## config.mk

```make
export PLATFORM = ihp-sg13g2
export DESIGN_NAME = uart_tx_fifo
export DESIGN_NICKNAME = d
export VERILOG_FILES = /design/src/rtl/uart_tx_fifo.sv
export SDC_FILE = /design/constraint.sdc
export NUM_CORES = 1
export LEC_CHECK = 0
export BUFFER_PORTS_ARGS = -buffer_cell sg13g2_buf_2
export CAP_MARGIN = 20
export CORE_MARGIN = 20
export CORE_UTILIZATION = 59
export CTS_CLUSTER_SIZE = 8
export DETAILED_ROUTE_END_ITERATION = 6
export PLACE_DENSITY = 0.81
export SKIP_LAST_GASP = 1
export SLEW_MARGIN = 20
export SYNTH_ARGS = -nofsm -noshare
export SYNTH_HDL_FRONTEND = slang
export SYNTH_SLANG_ARGS = --single-unit
```

## constraint.sdc

```tcl
create_clock -name divided_clk -period 1.4 [get_ports divided_clk]
set_clock_uncertainty 0.15 [all_clocks]
set_input_delay 0.28 -clock divided_clk [delete_from_list [all_inputs] [get_ports divided_clk]]
set_output_delay 0.28 -clock divided_clk [all_outputs]
set_load 0.005 [all_outputs]
```

## src/rtl/uart_tx_fifo.sv

```systemverilog
// uart_tx_fifo: FIFO-fed UART transmitter, LSB first, idle-high line, oversampled bit timer.
// Optional macro UART_TX_PARITY_EN adds a parity bit and the i_parity_odd select input.
module uart_tx_fifo #(
   parameter int unsigned DATA_BITS     = 8,
   parameter int unsigned STOP_BITS     = 2,
   parameter int unsigned COOLDOWN_BITS = 3,
   parameter int unsigned OSR           = 16,
   parameter int unsigned FIFO_DEPTH    = 4
) (
   input  logic                          divided_clk,
   input  logic                          i_rst,
   input  logic                          i_en,
`ifdef UART_TX_PARITY_EN
   input  logic                          i_parity_odd,
`endif
   input  logic [DATA_BITS-1:0]          i_data,
   input  logic                          i_valid,
   output logic                          o_ready,
   output logic                          o_tx,
   output logic                          o_busy,
   output logic [$clog2(FIFO_DEPTH):0]   o_count
);

   localparam int unsigned PW = $clog2(FIFO_DEPTH);
   localparam int unsigned CW = PW + 1;
   localparam int unsigned TW = $clog2(OSR);
   localparam int unsigned BW = 4;

   typedef enum logic [2:0] {
      IDLE,
      START,
      DATA,
`ifdef UART_TX_PARITY_EN
      PARITY,
`endif
      STOP,
      COOLDOWN
   } state_t;

   state_t               state, state_n;
   logic [TW-1:0]        tick, tick_n;
   logic [BW-1:0]        bit_cnt, bit_n;
   logic [DATA_BITS-1:0] sh, sh_n;
   logic [PW-1:0]        rd_ptr, rd_ptr_n, wr_ptr, wr_ptr_n;
   logic [CW-1:0]        count, count_n;
   logic                 tx_n, ready_n, busy_n;
   logic                 push, pop, can_pop, tick_last;
   logic [DATA_BITS-1:0] mem [FIFO_DEPTH];
`ifdef UART_TX_PARITY_EN
   logic                 par_q, par_n;
`endif

   assign push      = i_valid && o_ready;
   assign tick_last = (tick == TW'(OSR - 1));
   assign o_count   = count;

   // FIFO storage; no reset needed, occupancy lives in count
   always_ff @(posedge divided_clk) begin
      if (push) mem[wr_ptr] <= i_data;
   end

   // State and output registers
   always_ff @(posedge divided_clk or posedge i_rst) begin
      if (i_rst) begin
         state   <= IDLE;
         tick    <= '0;
         bit_cnt <= '0;
         sh      <= '0;
         rd_ptr  <= '0;
         wr_ptr  <= '0;
         count   <= '0;
         o_tx    <= 1'b1;
         o_ready <= 1'b1;
         o_busy  <= 1'b0;
`ifdef UART_TX_PARITY_EN
         par_q   <= 1'b0;
`endif
      end else begin
         state   <= state_n;
         tick    <= tick_n;
         bit_cnt <= bit_n;
         sh      <= sh_n;
         rd_ptr  <= rd_ptr_n;
         wr_ptr  <= wr_ptr_n;
         count   <= count_n;
         o_tx    <= tx_n;
         o_ready <= ready_n;
         o_busy  <= busy_n;
`ifdef UART_TX_PARITY_EN
         par_q   <= par_n;
`endif
      end
   end

   // Next-state, bit timing and FIFO bookkeeping
   always_comb begin
      state_n = state;
      tick_n  = tick;
      bit_n   = bit_cnt;
      sh_n    = sh;
      tx_n    = o_tx;
      pop     = 1'b0;
      can_pop = 1'b0;
`ifdef UART_TX_PARITY_EN
      par_n   = par_q;
`endif

      if (state != IDLE) tick_n = tick_last ? '0 : TW'(tick + TW'(1));

      case (state)
         IDLE: begin
            tx_n    = 1'b1;
            can_pop = 1'b1;
         end
         START: begin
            if (tick_last) begin
               state_n = DATA;
               bit_n   = '0;
               tx_n    = sh[0];
            end
         end
         DATA: begin
            if (tick_last) begin
               if (bit_cnt == BW'(DATA_BITS - 1)) begin
                  bit_n = '0;
`ifdef UART_TX_PARITY_EN
                  state_n = PARITY;
                  tx_n    = par_q;
`else
                  state_n = STOP;
                  tx_n    = 1'b1;
`endif
               end else begin
                  sh_n  = sh >> 1;
                  tx_n  = sh[1];
                  bit_n = BW'(bit_cnt + BW'(1));
               end
            end
         end
`ifdef UART_TX_PARITY_EN
         PARITY: begin
            if (tick_last) begin
               state_n = STOP;
               bit_n   = '0;
               tx_n    = 1'b1;
            end
         end
`endif
         STOP: begin
            if (tick_last) begin
               if (bit_cnt == BW'(STOP_BITS - 1)) begin
                  bit_n = '0;
                  if (COOLDOWN_BITS == 0) begin
                     state_n = IDLE;
                     can_pop = 1'b1;
                  end else begin
                     state_n = COOLDOWN;
                  end
               end else begin
                  bit_n = BW'(bit_cnt + BW'(1));
               end
            end
         end
         COOLDOWN: begin
            if (tick_last) begin
               if (bit_cnt == BW'(COOLDOWN_BITS - 1)) begin
                  bit_n   = '0;
                  state_n = IDLE;
                  can_pop = 1'b1;
               end else begin
                  bit_n = BW'(bit_cnt + BW'(1));
               end
            end
         end
         default: begin
            state_n = IDLE;
            tx_n    = 1'b1;
         end
      endcase

      // Pop straight into START so consecutive frames leave no idle gap
      if (can_pop && i_en && (count != '0)) begin
         pop     = 1'b1;
         state_n = START;
         tick_n  = '0;
         bit_n   = '0;
         sh_n    = mem[rd_ptr];
         tx_n    = 1'b0;
`ifdef UART_TX_PARITY_EN
         par_n   = (^mem[rd_ptr]) ^ i_parity_odd;
`endif
      end

      rd_ptr_n = pop  ? PW'(rd_ptr + PW'(1)) : rd_ptr;
      wr_ptr_n = push ? PW'(wr_ptr + PW'(1)) : wr_ptr;
      count_n  = CW'(count + CW'(push) - CW'(pop));
      ready_n  = (count_n < CW'(FIFO_DEPTH));
      busy_n   = (state_n != IDLE) || (count_n != '0);
   end

endmodule

```

==> impl_table.tex, run 1 <==
\begin{tabular}{lr}
\hline
Metric & Value \\
\hline
\multicolumn{2}{l}{\textbf{Run status}} \\
\quad Result of the run & finished, violations left \\
\quad Violations in the final reports & max-fanout violations \\
\multicolumn{2}{l}{\textbf{Die}} \\
\quad Die width & around 140 um \\
\quad Die Y & 136 um \\
\quad Io pins & 18 \\
\quad Core area & 0.00862 mm2 \\
\quad Die Footprint & 0.0184 mm2 \\
\quad Initial Utilization & 62.5\% \\
\quad Number of placement rows & 24 \\
\quad Tapcell count & 0 \\
\multicolumn{2}{l}{\textbf{Route}} \\
\quad Count of unresolved DRC violations after routing & 0 \\
\quad Post-detailed-route via-to-cell ratio & 6.04 \\
\quad Total number of vias & 2222 \\
\quad Post-route antenna net violation count & 0 \\
\quad TritonRoute pass-1 iters & 4 \\
\quad Wire length after detailed routing & 8.97 mm \\
\quad Routed wirelength normalized by instance count & 24.4 um \\
\quad First-iteration detailed-routing DRC count & 93 \\
\multicolumn{2}{l}{\textbf{Global route}} \\
\quad GR Util Metal4 & 0.0781\% \\
\quad Vias in the first global route & around 2.3k \\
\quad Metal2 Usage GRT & 18.7\% \\
\quad Maximum number of pins on one net before global-route repair & 17 \\
\quad Residual overflow from global routing & 0 \\
\quad Routing layer with the top usage in global route & Metal2 \\
\quad GRT Overall Usage & 7.00\% \\
\quad Metal3 track demand over resource & roughly 10\% \\
\quad Global-route wire length before repair & roughly 14 mm \\
\quad Initial antenna violation count & 0 \\
\multicolumn{2}{l}{\textbf{Power}} \\
\quad Portion of total power attributed to combinational logic & between 20\% and 30\% \\
\quad Sequential cell fraction of total power & 53.9\% \\
\quad Internal cell power & 0.00549 W \\
\quad Leakage power of the design & 171 nW \\
\quad Clock power frac & 18.8\% \\
\quad Power density over cell area & 1070 mW/mm2 \\
\quad Switching part of the total power & 23.0\% \\
\quad Design Power & 0.00713 W \\
\quad Psw & roughly 0.0016 W \\
\quad Max IR drop VDD & 9880 uV \\
\multicolumn{2}{l}{\textbf{Setup path}} \\
\quad CP max stage cell & and4\_1 \\
\quad Worst EP arrival & 1410 ps \\
\quad Crit-path max FO & 5 \\
\quad Data required time of the worst path & 1460 ps \\
\quad Crit-path leading delay family & simple AND/OR/NAND/NOR gates \\
\quad Largest stage delay on the critical path & $\sim$200 ps \\
\quad Count of buffering cells on the critical path with inverters included & 1 \\
\quad Nature of the critical path startpoint & flop \\
\quad Cell chain of the critical path & and4\_1, nand3\_1, buf\_2, a21oi\_2, nor3\_2, xor2\_1, mux2\_1 \\
\quad Crit path capture type & flop \\
\quad Setup CP Type & reg2reg \\
\multicolumn{2}{l}{\textbf{Placed design}} \\
\quad Count of placed standard cells including taps & 334 \\
\quad DP Wirelength & around 6.4 mm \\
\quad Weighted congestion at the end of routability-driven global placement & 0.470 \\
\quad Count of buffers from port buffering & 17 \\
\quad Instance area at placement & 0.00605 mm2 \\
\quad Worst slack at placement & 17.3 ps \\
\multicolumn{2}{l}{\textbf{Timing}} \\
\quad Period Utilization, post-route & about 97\% \\
\quad Max-slew violation total from the final report & 0 \\
\quad Final hold violations & 0 \\
\quad Final setup margin & about 45 ps \\
\quad Max Freq & 0.738 GHz \\
\quad Setup repair after global routing missed its margin & true \\
\quad Final worst path period need & 1360 ps \\
\quad Worst relative slew slack & 90.4\% \\
\quad Least-Margin Pin Slew & 242 ps \\
\quad Number of max-fanout violations in the final report & 1 \\
\quad Setup-violating endpoint count in the final report & 0 \\
\multicolumn{2}{l}{\textbf{Logic synthesis}} \\
\quad Post-synth top area share & 55.5\% \\
\quad Ranking of synthesized cells by area & dfrbpq\_1, mux2\_1, mux4\_1, nand2\_1, o21ai\_1 \\
\quad Synth Warn \# & 1 \\
\quad Post-synth design cell area & 0.00539 mm2 \\
\quad Cells after Synth & 255 \\
\quad Post-synthesis sequential element count & 61 \\
\quad Mean cell area of the mapped netlist & 21.1 um2 \\
\quad Post-synth cell types & 31 \\
\quad Dominant cell type by area after synthesis & dfrbpq\_1 \\
\quad Share of the yosys chip area belonging to registers & 55.5\% \\
\multicolumn{2}{l}{\textbf{Cells and area}} \\
\quad Final \#Nets & 379 \\
\quad Filler cell count in the final layout & around 340 \\
\quad Share of the core filled with cells & 77.1\% \\
\quad Non-filler cells, final & around 370 \\
\quad Synth-to-Final Area Change & 23.4\% \\
\quad Area of all placed cells without fillers & 0.00664 mm2 \\
\quad Ant diodes & 0 \\
\quad Fraction of layout instances using a drive strength above 1 & 17.9\% \\
\multicolumn{2}{l}{\textbf{CTS}} \\
\quad CTS H-Tree Depth & 4 \\
\quad Longest Clk Path Bufs & 2 \\
\quad CTS root buf & buf\_4 \\
\quad TritonCTS clock tree & built \\
\quad Number of clock sinks & 61 \\
\quad Later-pin clock latency in the skew report & around 320 ps \\
\quad Hold buffers post-CTS & 0 \\
\quad Clock edge transition at the registers on the reported setup and hold paths & around 30 ps \\
\quad Inserted Clock Buffers & 17 \\
\multicolumn{2}{l}{\textbf{Job}} \\
\quad Max cap viols & 0 \\
\multicolumn{2}{l}{\textbf{Min path}} \\
\quad Path type of the worst min-delay path & in2reg \\
\hline
\end{tabular}
## layout by cell type (no fill, tap or decap), types with 5 or more instances in the layout
master,n
dfrbpq_1,60
mux2_1,39
buf_1,39
tiehi,32
buf_2,23
nand2_1,21
buf_8,20
o21ai_1,16
nor2b_1,12
inv_1,11
a21oi_1,9
nor2_1,8
mux4_1,8
nor2_2,7
nand2b_1,6
and2_1,5
xnor2_1,5
## synth_stat cells (all sizes together)
| library cell | count |
|---|---|
| or2 | 1 |
| and4 | 1 |
| a21o | 3 |
| xnor2 | 5 |
| and2 | 5 |
| mux4 | 8 |
| nand3b | 2 |
| a22oi | 4 |
| nand2 | 22 |
| buf | 7 |
| or3 | 2 |
| inv | 8 |
| nor4 | 3 |
| nand2b | 6 |
| nand3 | 4 |
| tiehi | 1 |
| dfrbpq | 61 |
| a221oi | 1 |
| mux2 | 39 |
| o21ai | 16 |
| nand4 | 4 |
| nor2b | 12 |
| a21oi | 13 |
| nor2 | 15 |
| xor2 | 4 |
| nor3 | 8 |
## power by group through the flow
stage / Sequential (W) / Combinational [W] / Clock (W)
6_report: 0.00385 / 0.00195 / 0.00134
5_1_grt: 0.00391 / 0.00212 / 0.00144
4_1_cts: 0.00385 / 0.00188 / 0.00137
3_5_place_dp: 0.00387 / 0.00186 / 0
3_3_place_gp: 0.00383 / 0.00180 / 0
2_1_floorplan: 0.00373 / 0.00142 / 0
## path summary, 6_finish.rpt
check / startpoint / endpoint / slack, ps / cells past startpoint
hold reg to reg: sh[5]$_DFFE_PP0P_ / sh[5]$_DFFE_PP0P_ / 140 / 2
hold / removal: i_data[2] / mem[2][2]$_DFFE_PP_ / 20 / 2
setup / recovery: tick[0]$_DFFE_PP0P_ / o_ready$_DFF_PP1_ / 40 / 7
max in group asynchronous: i_rst / o_ready$_DFF_PP1_ / 680 / 3
setup reg to reg: tick[0]$_DFFE_PP0P_ / o_ready$_DFF_PP1_ / 40 / 7
min in group asynchronous: i_rst / bit_cnt[0]$_DFFE_PP0P_ / 130 / 2
## cells by family after synthesis
| logic type | synth area share, % |
|---|---|
| XOR/XNOR | 2.43 |
| AND/OR/NAND/NOR | 14.2 |
| flip-flops | 55.5 |
| buffers and inverters | 2.16 |
| AO/OA/AOI/OAI | 6.77 |
| other | 0.135 |
| multiplexers | 18.8 |
## worst reg2reg max path: stages, from the launching register on
cell and delay [ps]:
dfrbpq_2 190, and4_1 200, nand3_1 160, buf_2 140
a21oi_2 80, nor3_2 80, xor2_1 110, mux2_1 130
## flip-flops by register name, indices dropped and copies added, names as in the netlist
name and count:
mem 32, rd_ptr 2, o_count 3, tick 4, state 3, o_busy 1
wr_ptr 2, bit_cnt 4, o_ready 1, o_tx 1, sh 8
## metrics by stage
stage	hold slack (ps)	setup TNS, ps
final	24.3	0
after global routing	0.710	-611
after CTS	7.32	0
after detailed placement	127	0
after global placement	123	0
after floorplan	111	0
## area by class of cell
class,count,area [um2],share of cell area (%)
multi-input combinational,178,2340,35.2
clock inverter,3,16.3,0.246
tie,32,232,3.50
clock buffer,17,392,5.90
sequential,61,2990,45.0
timing repair buffer,69,630,9.48
inverter,8,43.5,0.655
## timing repair
item | 4_1_cts | 5_1_grt
gates resized for setup | 0 | 17
endpoints found under the setup margin | 0 | 14
setup buffers | 0 | 14
## metal layers
layer	routed length, um	vias to the layer above	part of all wire (%)
Metal2	5010	1008	56
Metal1	-	1156	-
Metal5	0	-	0
Metal3	3580	58	40
Metal4	370	0	4.1
(Power assumes the default switching activity.)
==> run 2: changes to the inputs <==
--- a/config.mk
+++ b/config.mk
@@ -5,13 +5,13 @@
 export SDC_FILE = /design/constraint.sdc
 export NUM_CORES = 1
 export LEC_CHECK = 0
-export BUFFER_PORTS_ARGS = -buffer_cell sg13g2_buf_2
 export CAP_MARGIN = 20
-export CORE_MARGIN = 20
-export CORE_UTILIZATION = 59
+export CORE_MARGIN = 25
+export CORE_UTILIZATION = 60
 export CTS_CLUSTER_SIZE = 8
 export DETAILED_ROUTE_END_ITERATION = 6
-export PLACE_DENSITY = 0.81
+export DONT_BUFFER_PORTS = 1
+export PLACE_DENSITY = 0.8
 export SKIP_LAST_GASP = 1
 export SLEW_MARGIN = 20
 export SYNTH_ARGS = -nofsm -noshare
==> impl_table.tex, run 2 (synthesized netlist as in run 1, its figures left out) <==
\begin{tabular}{lr}
\hline
Metric & Value \\
\hline
\multicolumn{2}{l}{\textbf{Timing}} \\
\quad Max-slew violation total from the final report & 0 \\
\quad Setup TNS & 0 ps \\
\quad Max Freq & 0.727 GHz \\
\quad Period Utilization, post-route & roughly 98\% \\
\quad Worst relative slew slack & 89.9\% \\
\quad Number of max-fanout violations in the final report & 1 \\
\quad Setup-violating endpoint count in the final report & 0 \\
\quad Final worst path period need & 1380 ps \\
\quad Least-Margin Pin Slew & approximately 250 ps \\
\quad Setup repair after global routing missed its margin & true \\
\quad Final hold violations & 0 \\
\multicolumn{2}{l}{\textbf{Power}} \\
\quad Power density over cell area & 1080 mW/mm2 \\
\quad Leakage power of the design & 173 nW \\
\quad Max IR drop VDD & 8350 uV \\
\quad Design Power & 0.00699 W \\
\multicolumn{2}{l}{\textbf{Route}} \\
\quad Routed wirelength normalized by instance count & 24.2 um \\
\quad Metal2 wire length & 4.90 mm \\
\quad Wire length after detailed routing & $\sim$8.5 mm \\
\quad Post-detailed-route via-to-cell ratio & 6.09 \\
\quad Routed length on Metal4 & $\sim$170 um \\
\quad Count of unresolved DRC violations after routing & 0 \\
\quad Total number of vias & 2139 \\
\quad TritonRoute pass-1 iters & 4 \\
\quad First-iteration detailed-routing DRC count & 115 \\
\quad Metal3 WL post-DR & 3.44 mm \\
\quad Post-route antenna net violation count & 0 \\
\multicolumn{2}{l}{\textbf{Setup path}} \\
\quad Number of cell instances on the worst register-to-register path & 8 \\
\quad Nature of the critical path startpoint & flop \\
\quad Internal reg-to-reg setup slack & 20 ps \\
\quad Reg2reg start & tick[2]\$\_DFFE\_PP0P\_ \\
\quad Destination of the worst register-to-register timing path & bit\_cnt[3]\$\_DFFE\_PP0P\_ \\
\quad Setup CP Type & reg2reg \\
\quad Data required time of the worst path & around 1500 ps \\
\quad Crit-path max FO & 5 \\
\quad Crit path capture type & flop \\
\quad Worst EP arrival & 1430 ps \\
\multicolumn{2}{l}{\textbf{Die}} \\
\quad Number of placement rows & 24 \\
\quad Core area & between 0.008 and 0.009 mm2 \\
\quad Tapcell count & 0 \\
\quad Die Y & 145 um \\
\quad Io pins & 18 \\
\quad Die width & roughly 140 um \\
\quad Initial Utilization & approximately 63\% \\
\quad Die Footprint & 0.0209 mm2 \\
\multicolumn{2}{l}{\textbf{Min path}} \\
\quad HP Start & i\_valid \\
\quad Destination of the worst hold path & wr\_ptr[0]\$\_DFFE\_PP0P\_ \\
\quad Path type of the worst min-delay path & in2reg \\
\quad Hold Crit Depth & 2 \\
\multicolumn{2}{l}{\textbf{Global route}} \\
\quad Global-route wire length before repair & 13.9 mm \\
\quad GR Util Metal4 & 0.0214\% \\
\quad Initial antenna violation count & 0 \\
\quad Vias in the first global route & about 2.2k \\
\quad Residual overflow from global routing & 0 \\
\quad Routing layer with the top usage in global route & Metal2 \\
\quad GRT Overall Usage & between 5 and 6\% \\
\quad Metal2 Usage GRT & 15.4\% \\
\quad Metal3 track demand over resource & about 9\% \\
\quad Maximum number of pins on one net before global-route repair & 17 \\
\multicolumn{2}{l}{\textbf{Cells and area}} \\
\quad Non-filler cells, final & 351 \\
\quad Max FFs per register & 32 \\
\quad Final \#Nets & $\sim$360 \\
\quad Synth-to-Final Area Change & 19.7\% \\
\quad Commonest cells after routing, fill and taps aside & dfrbpq\_1, mux2\_1, buf\_1, tiehi, nand2\_1 \\
\quad Largest registers in the final layout & mem (32), sh (8) \\
\quad Ant diodes & 0 \\
\quad Most common library cell in the layout ignoring fill and taps & dfrbpq\_1 \\
\quad Fraction of layout instances using a drive strength above 1 & 9.97\% \\
\quad Register bank with the most flops & mem \\
\multicolumn{2}{l}{\textbf{Placed design}} \\
\quad Weighted congestion at the end of routability-driven global placement & 0.441 \\
\quad Count of placed standard cells including taps & 316 \\
\quad Count of buffers from port buffering & 0 \\
\quad DP Wirelength & between 6 and 7 mm \\
\multicolumn{2}{l}{\textbf{Job}} \\
\quad Max cap viols & 0 \\
\multicolumn{2}{l}{\textbf{CTS}} \\
\quad Longest Clk Path Bufs & 2 \\
\quad CTS H-Tree Depth & 4 \\
\quad Number of clock sinks & 61 \\
\quad Inserted Clock Buffers & 17 \\
\quad TritonCTS clock tree & built \\
\quad Later-pin clock latency in the skew report & 330 ps \\
\quad Clock edge transition at the registers on the reported setup and hold paths & 30 ps \\
\quad CTS root buf & buf\_4 \\
\multicolumn{2}{l}{\textbf{Run status}} \\
\quad Violations in the final reports & max-fanout violations \\
\quad Result of the run & finished, violations left \\
\hline
\end{tabular}
==> run 2: cell types whose count changed in the layout (fill, tap and decap cells not counted), moves of 3 or more <==
cell / delta
buf_2: -16
dlygate4sd3_1: +8
buf_1: -5
a21oi_1: +3
a21oi_2: -3
buf_8: -3
nor2_1: +3
nor2_2: -3
==> run 2: per-stage QoR <==
stage	utilization [%]	cell area [um2]	setup slack [ps]	hold slack, ps
global route	75.5	6450	-77.0	17.1
CTS	74.9	6390	16.0	2.57
floorplan	-	5610	122	111
detailed placement	68.5	5850	30.4	136
global placement	68.5	5850	89.0	125
finish	75.5	6450	25.0	13.1
==> run 2: where the power goes <==
group	switching [W]	total (W)	internal, W
Sequential	0.000349	0.00383	0.00348
Clock	0.000490	0.00136	0.000865
Combinational	0.000744	0.00180	0.00105
==> run 2: timing repair <==
item / CTS / global route
setup buffers: 0 / 7
gates resized for setup: 0 / 1
hold buffers: 8 / 0
hold endpoints to repair: 32 / 0
setup endpoints to repair: 0 / 10
==> run 2: worst max-delay path by stage <==
| stage | from | to | slack, ps |
|---|---|---|---|
| 3_3_place_gp | tick[1]$_DFFE_PP0P_ | sh[0]$_DFFE_PP0P_ | 90 |
| 2_1_floorplan | tick[1]$_DFFE_PP0P_ | o_tx$_DFFE_PP1P_ | 120 |
| 4_1_cts | tick[3]$_DFFE_PP0P_ | sh[7]$_DFFE_PP0P_ | 20 |
| 3_5_place_dp | tick[3]$_DFFE_PP0P_ | sh[0]$_DFFE_PP0P_ | 30 |
| 5_1_grt | tick[2]$_DFFE_PP0P_ | bit_cnt[3]$_DFFE_PP0P_ | -80 |
| 6_report | tick[2]$_DFFE_PP0P_ | bit_cnt[3]$_DFFE_PP0P_ | 20 |
==> run 2: final cells by class <==
cell class | count | area, um2
clock buffers | 17 | 392
clock inverters | 3 | 16.3
fillers | 351 | 2090
inverters | 8 | 43.5
multi-input cells | 178 | 2280
flip-flops and latches | 61 | 2990
tie cells | 32 | 232
repair buffers | 52 | 494
==> run 2: routing by layer <==
layer   up-vias  part of all wire (%)
Metal5        -                     0
Metal2      971                    58
Metal3       38                    40
Metal1     1130                     -
Metal4        0                   2.0
==> run 2: critical path, stage by stage (launching register included) <==
cell	delay [ps]
dfrbpq_1	180
buf_1	100
nand4_1	160
buf_2	130
buf_1	80
nor2_1	120
nor2_1	130
o21ai_1	120
o21ai_1	70
==> run 3: changes to the inputs <==
--- a/config.mk
+++ b/config.mk
@@ -12,6 +12,7 @@
 export DETAILED_ROUTE_END_ITERATION = 6
 export DONT_BUFFER_PORTS = 1
 export PLACE_DENSITY = 0.8
+export REMOVE_ABC_BUFFERS = 1
 export SKIP_LAST_GASP = 1
 export SLEW_MARGIN = 20
 export SYNTH_ARGS = -nofsm -noshare
==> impl_table.tex, run 3 (synthesized netlist as in run 1, its figures left out) <==
\begin{tabular}{lr}
\hline
Metric & Value \\
\hline
\multicolumn{2}{l}{\textbf{Cells and area}} \\
\quad Fraction of layout instances using a drive strength above 1 & between 10\% and 20\% \\
\quad Area of all placed cells without fillers & 0.00650 mm2 \\
\quad Final \#Nets & 364 \\
\quad Synth-to-Final Area Change & 20.7\% \\
\quad Register bank with the most flops & mem \\
\quad Commonest cells after routing, fill and taps aside & dfrbpq\_1, mux2\_1, buf\_1, tiehi, nand2\_1 \\
\quad Ant diodes & 0 \\
\quad Max FFs per register & 32 \\
\quad Largest registers in the final layout & mem (32), sh (8) \\
\quad Most common library cell in the layout ignoring fill and taps & dfrbpq\_1 \\
\quad Share of the core filled with cells & between 70\% and 80\% \\
\multicolumn{2}{l}{\textbf{Timing}} \\
\quad Setup TNS & 0 ps \\
\quad Final worst path period need & roughly 1300 ps \\
\quad Period Utilization, post-route & 95.1\% \\
\quad Worst relative slew slack & between 90 and 100\% \\
\quad Number of max-fanout violations in the final report & 1 \\
\quad Final hold slack & between 30 and 40 ps \\
\quad Least-Margin Pin Slew & 209 ps \\
\quad Final hold violations & 0 \\
\quad Final setup margin & about 70 ps \\
\quad Max-slew violation total from the final report & 0 \\
\quad Max Freq & around 0.75 GHz \\
\quad Setup-violating endpoint count in the final report & 0 \\
\multicolumn{2}{l}{\textbf{Die}} \\
\quad Tapcell count & 0 \\
\quad Core area & about 0.0085 mm2 \\
\quad Io pins & 18 \\
\quad Die Y & approximately 140 um \\
\quad Die width & 145 um \\
\quad Die Footprint & 0.0209 mm2 \\
\quad Number of placement rows & 24 \\
\quad Initial Utilization & a little over three fifths \\
\multicolumn{2}{l}{\textbf{CTS}} \\
\quad CTS H-Tree Depth & 4 \\
\quad Clock edge transition at the registers on the reported setup and hold paths & approximately 30 ps \\
\quad Number of clock sinks & 61 \\
\quad CTS root buf & buf\_4 \\
\quad TritonCTS clock tree & built \\
\quad Longest Clk Path Bufs & 2 \\
\quad Later-pin clock latency in the skew report & $\sim$330 ps \\
\quad Inserted Clock Buffers & 17 \\
\multicolumn{2}{l}{\textbf{Min path}} \\
\quad Hold Crit Depth & 2 \\
\quad Destination of the worst hold path & wr\_ptr[0]\$\_DFFE\_PP0P\_ \\
\quad Path type of the worst min-delay path & in2reg \\
\quad HP Start & i\_valid \\
\multicolumn{2}{l}{\textbf{Global route}} \\
\quad Initial antenna violation count & 0 \\
\quad GRT Overall Usage & 5.82\% \\
\quad Residual overflow from global routing & 0 \\
\quad Global-route wire length before repair & 13.6 mm \\
\quad Vias in the first global route & 2163 \\
\quad Maximum number of pins on one net before global-route repair & 17 \\
\multicolumn{2}{l}{\textbf{Setup path}} \\
\quad Internal reg-to-reg setup slack & 70 ps \\
\quad Data required time of the worst path & 1470 ps \\
\quad Setup CP Type & reg2reg \\
\quad Nature of the critical path startpoint & flop \\
\quad Number of cell instances on the worst register-to-register path & 8 \\
\quad Worst EP arrival & 1400 ps \\
\quad Destination of the worst register-to-register timing path & o\_busy\$\_DFF\_PP0\_ \\
\quad Crit-path max FO & 4 \\
\quad Reg2reg start & tick[3]\$\_DFFE\_PP0P\_ \\
\quad Crit path capture type & flop \\
\multicolumn{2}{l}{\textbf{Route}} \\
\quad Wire length after detailed routing & 8.82 mm \\
\quad Routed wirelength normalized by instance count & 25.0 um \\
\quad Total number of vias & between 2k and 2.5k \\
\quad Post-route antenna net violation count & 0 \\
\quad Post-detailed-route via-to-cell ratio & around 6.0 \\
\quad Count of unresolved DRC violations after routing & 0 \\
\quad First-iteration detailed-routing DRC count & 186 \\
\quad TritonRoute pass-1 iters & 4 \\
\multicolumn{2}{l}{\textbf{Placed design}} \\
\quad Instance area at placement & 0.00584 mm2 \\
\quad Weighted congestion at the end of routability-driven global placement & 0.452 \\
\quad Worst slack at placement & -1.69 ps \\
\quad Count of buffers from port buffering & 0 \\
\quad DP Wirelength & about 6.3 mm \\
\multicolumn{2}{l}{\textbf{Power}} \\
\quad Internal cell power & 0.00542 W \\
\quad Switching part of the total power & a little under a quarter \\
\quad Clock power frac & 19.1\% \\
\quad Psw & 0.00161 W \\
\quad Sequential cell fraction of total power & 54.5\% \\
\quad Power density over cell area & 1080 mW/mm2 \\
\quad Portion of total power attributed to combinational logic & 26.4\% \\
\quad Max IR drop VDD & 12100 uV \\
\quad Leakage power of the design & 175 nW \\
\multicolumn{2}{l}{\textbf{Run status}} \\
\quad Result of the run & finished, violations left \\
\quad Violations in the final reports & max-fanout violations \\
\multicolumn{2}{l}{\textbf{Job}} \\
\quad Max cap viols & 0 \\
\hline
\end{tabular}
[run 3: cell count changes in the layout (fill, tap and decap cells not counted), sizes merged]
| cell | before | now |
|---|---|---|
| buf | 61 | 63 |
[run 3: through the flow]
stage                     power (W)  cells
final                       0.00703    353
after global routing        0.00738    353
after CTS                   0.00699    346
after detailed placement    0.00561    318
after global placement      0.00553    318
after floorplan             0.00510    279
[run 3: worst max-delay path by stage]
| stage | from | endpoint | slack, ps | cells after the start |
|---|---|---|---|---|
| after floorplan | tick[1]$_DFFE_PP0P_ | o_tx$_DFFE_PP1P_ | -30 | 5 |
| after global placement | bit_cnt[1]$_DFFE_PP0P_ | rd_ptr[1]$_DFFE_PP0P_ | 70 | 6 |
| after detailed placement | bit_cnt[1]$_DFFE_PP0P_ | sh[4]$_DFFE_PP0P_ | -2 | 7 |
| after CTS | bit_cnt[1]$_DFFE_PP0P_ | sh[5]$_DFFE_PP0P_ | 1 | 7 |
| after global routing | state[0]$_DFF_PP0_ | bit_cnt[2]$_DFFE_PP0P_ | -20 | 7 |
| final | tick[3]$_DFFE_PP0P_ | o_busy$_DFF_PP0_ | 70 | 8 |
[run 3: repair_timing]
item	CTS	global route
resized for setup	0	9
endpoints found under the setup margin	0	19
setup buffers	0	7
hold buffers	8	0
hold endpoints to repair	32	0
[run 3: final cells by class]
cell class                 instances  area, um2
clock buffer                      17        392
clock inverter                     3       16.3
timing repair buffer              54        526
fill                             338       2030
multi-input combinational        178       2300
tie                               32        232
inverter                           8       43.5
sequential                        61       2990
[run 3: power groups by stage]
stage	Clock (W)	Combinational, W	Sequential [W]
floorplan	0	0.00128	0.00383
detailed placement	0	0.00175	0.00386
CTS	0.00136	0.00179	0.00384
global placement	0	0.00170	0.00383
finish	0.00134	0.00185	0.00383
global route	0.00145	0.00202	0.00391
[run 3: metal layers]
metal   vias to the layer above  global-route usage [%]  wire [um]
Metal5                        -                       0          6
Metal4                        2                       0        223
Metal3                       59                    8.52       3410
Metal2                      937                    15.6       5180
Metal1                     1132                       -          -
[run 3: worst max-delay path, stage by stage, from the launching register on]
cell      delay [ps]
dfrbpq_1         180
buf_1            100
nand4_1          160
buf_2            130
nor4_1           150
mux2_1           140
a21oi_2           80
nand4_1           60
a21o_1            70
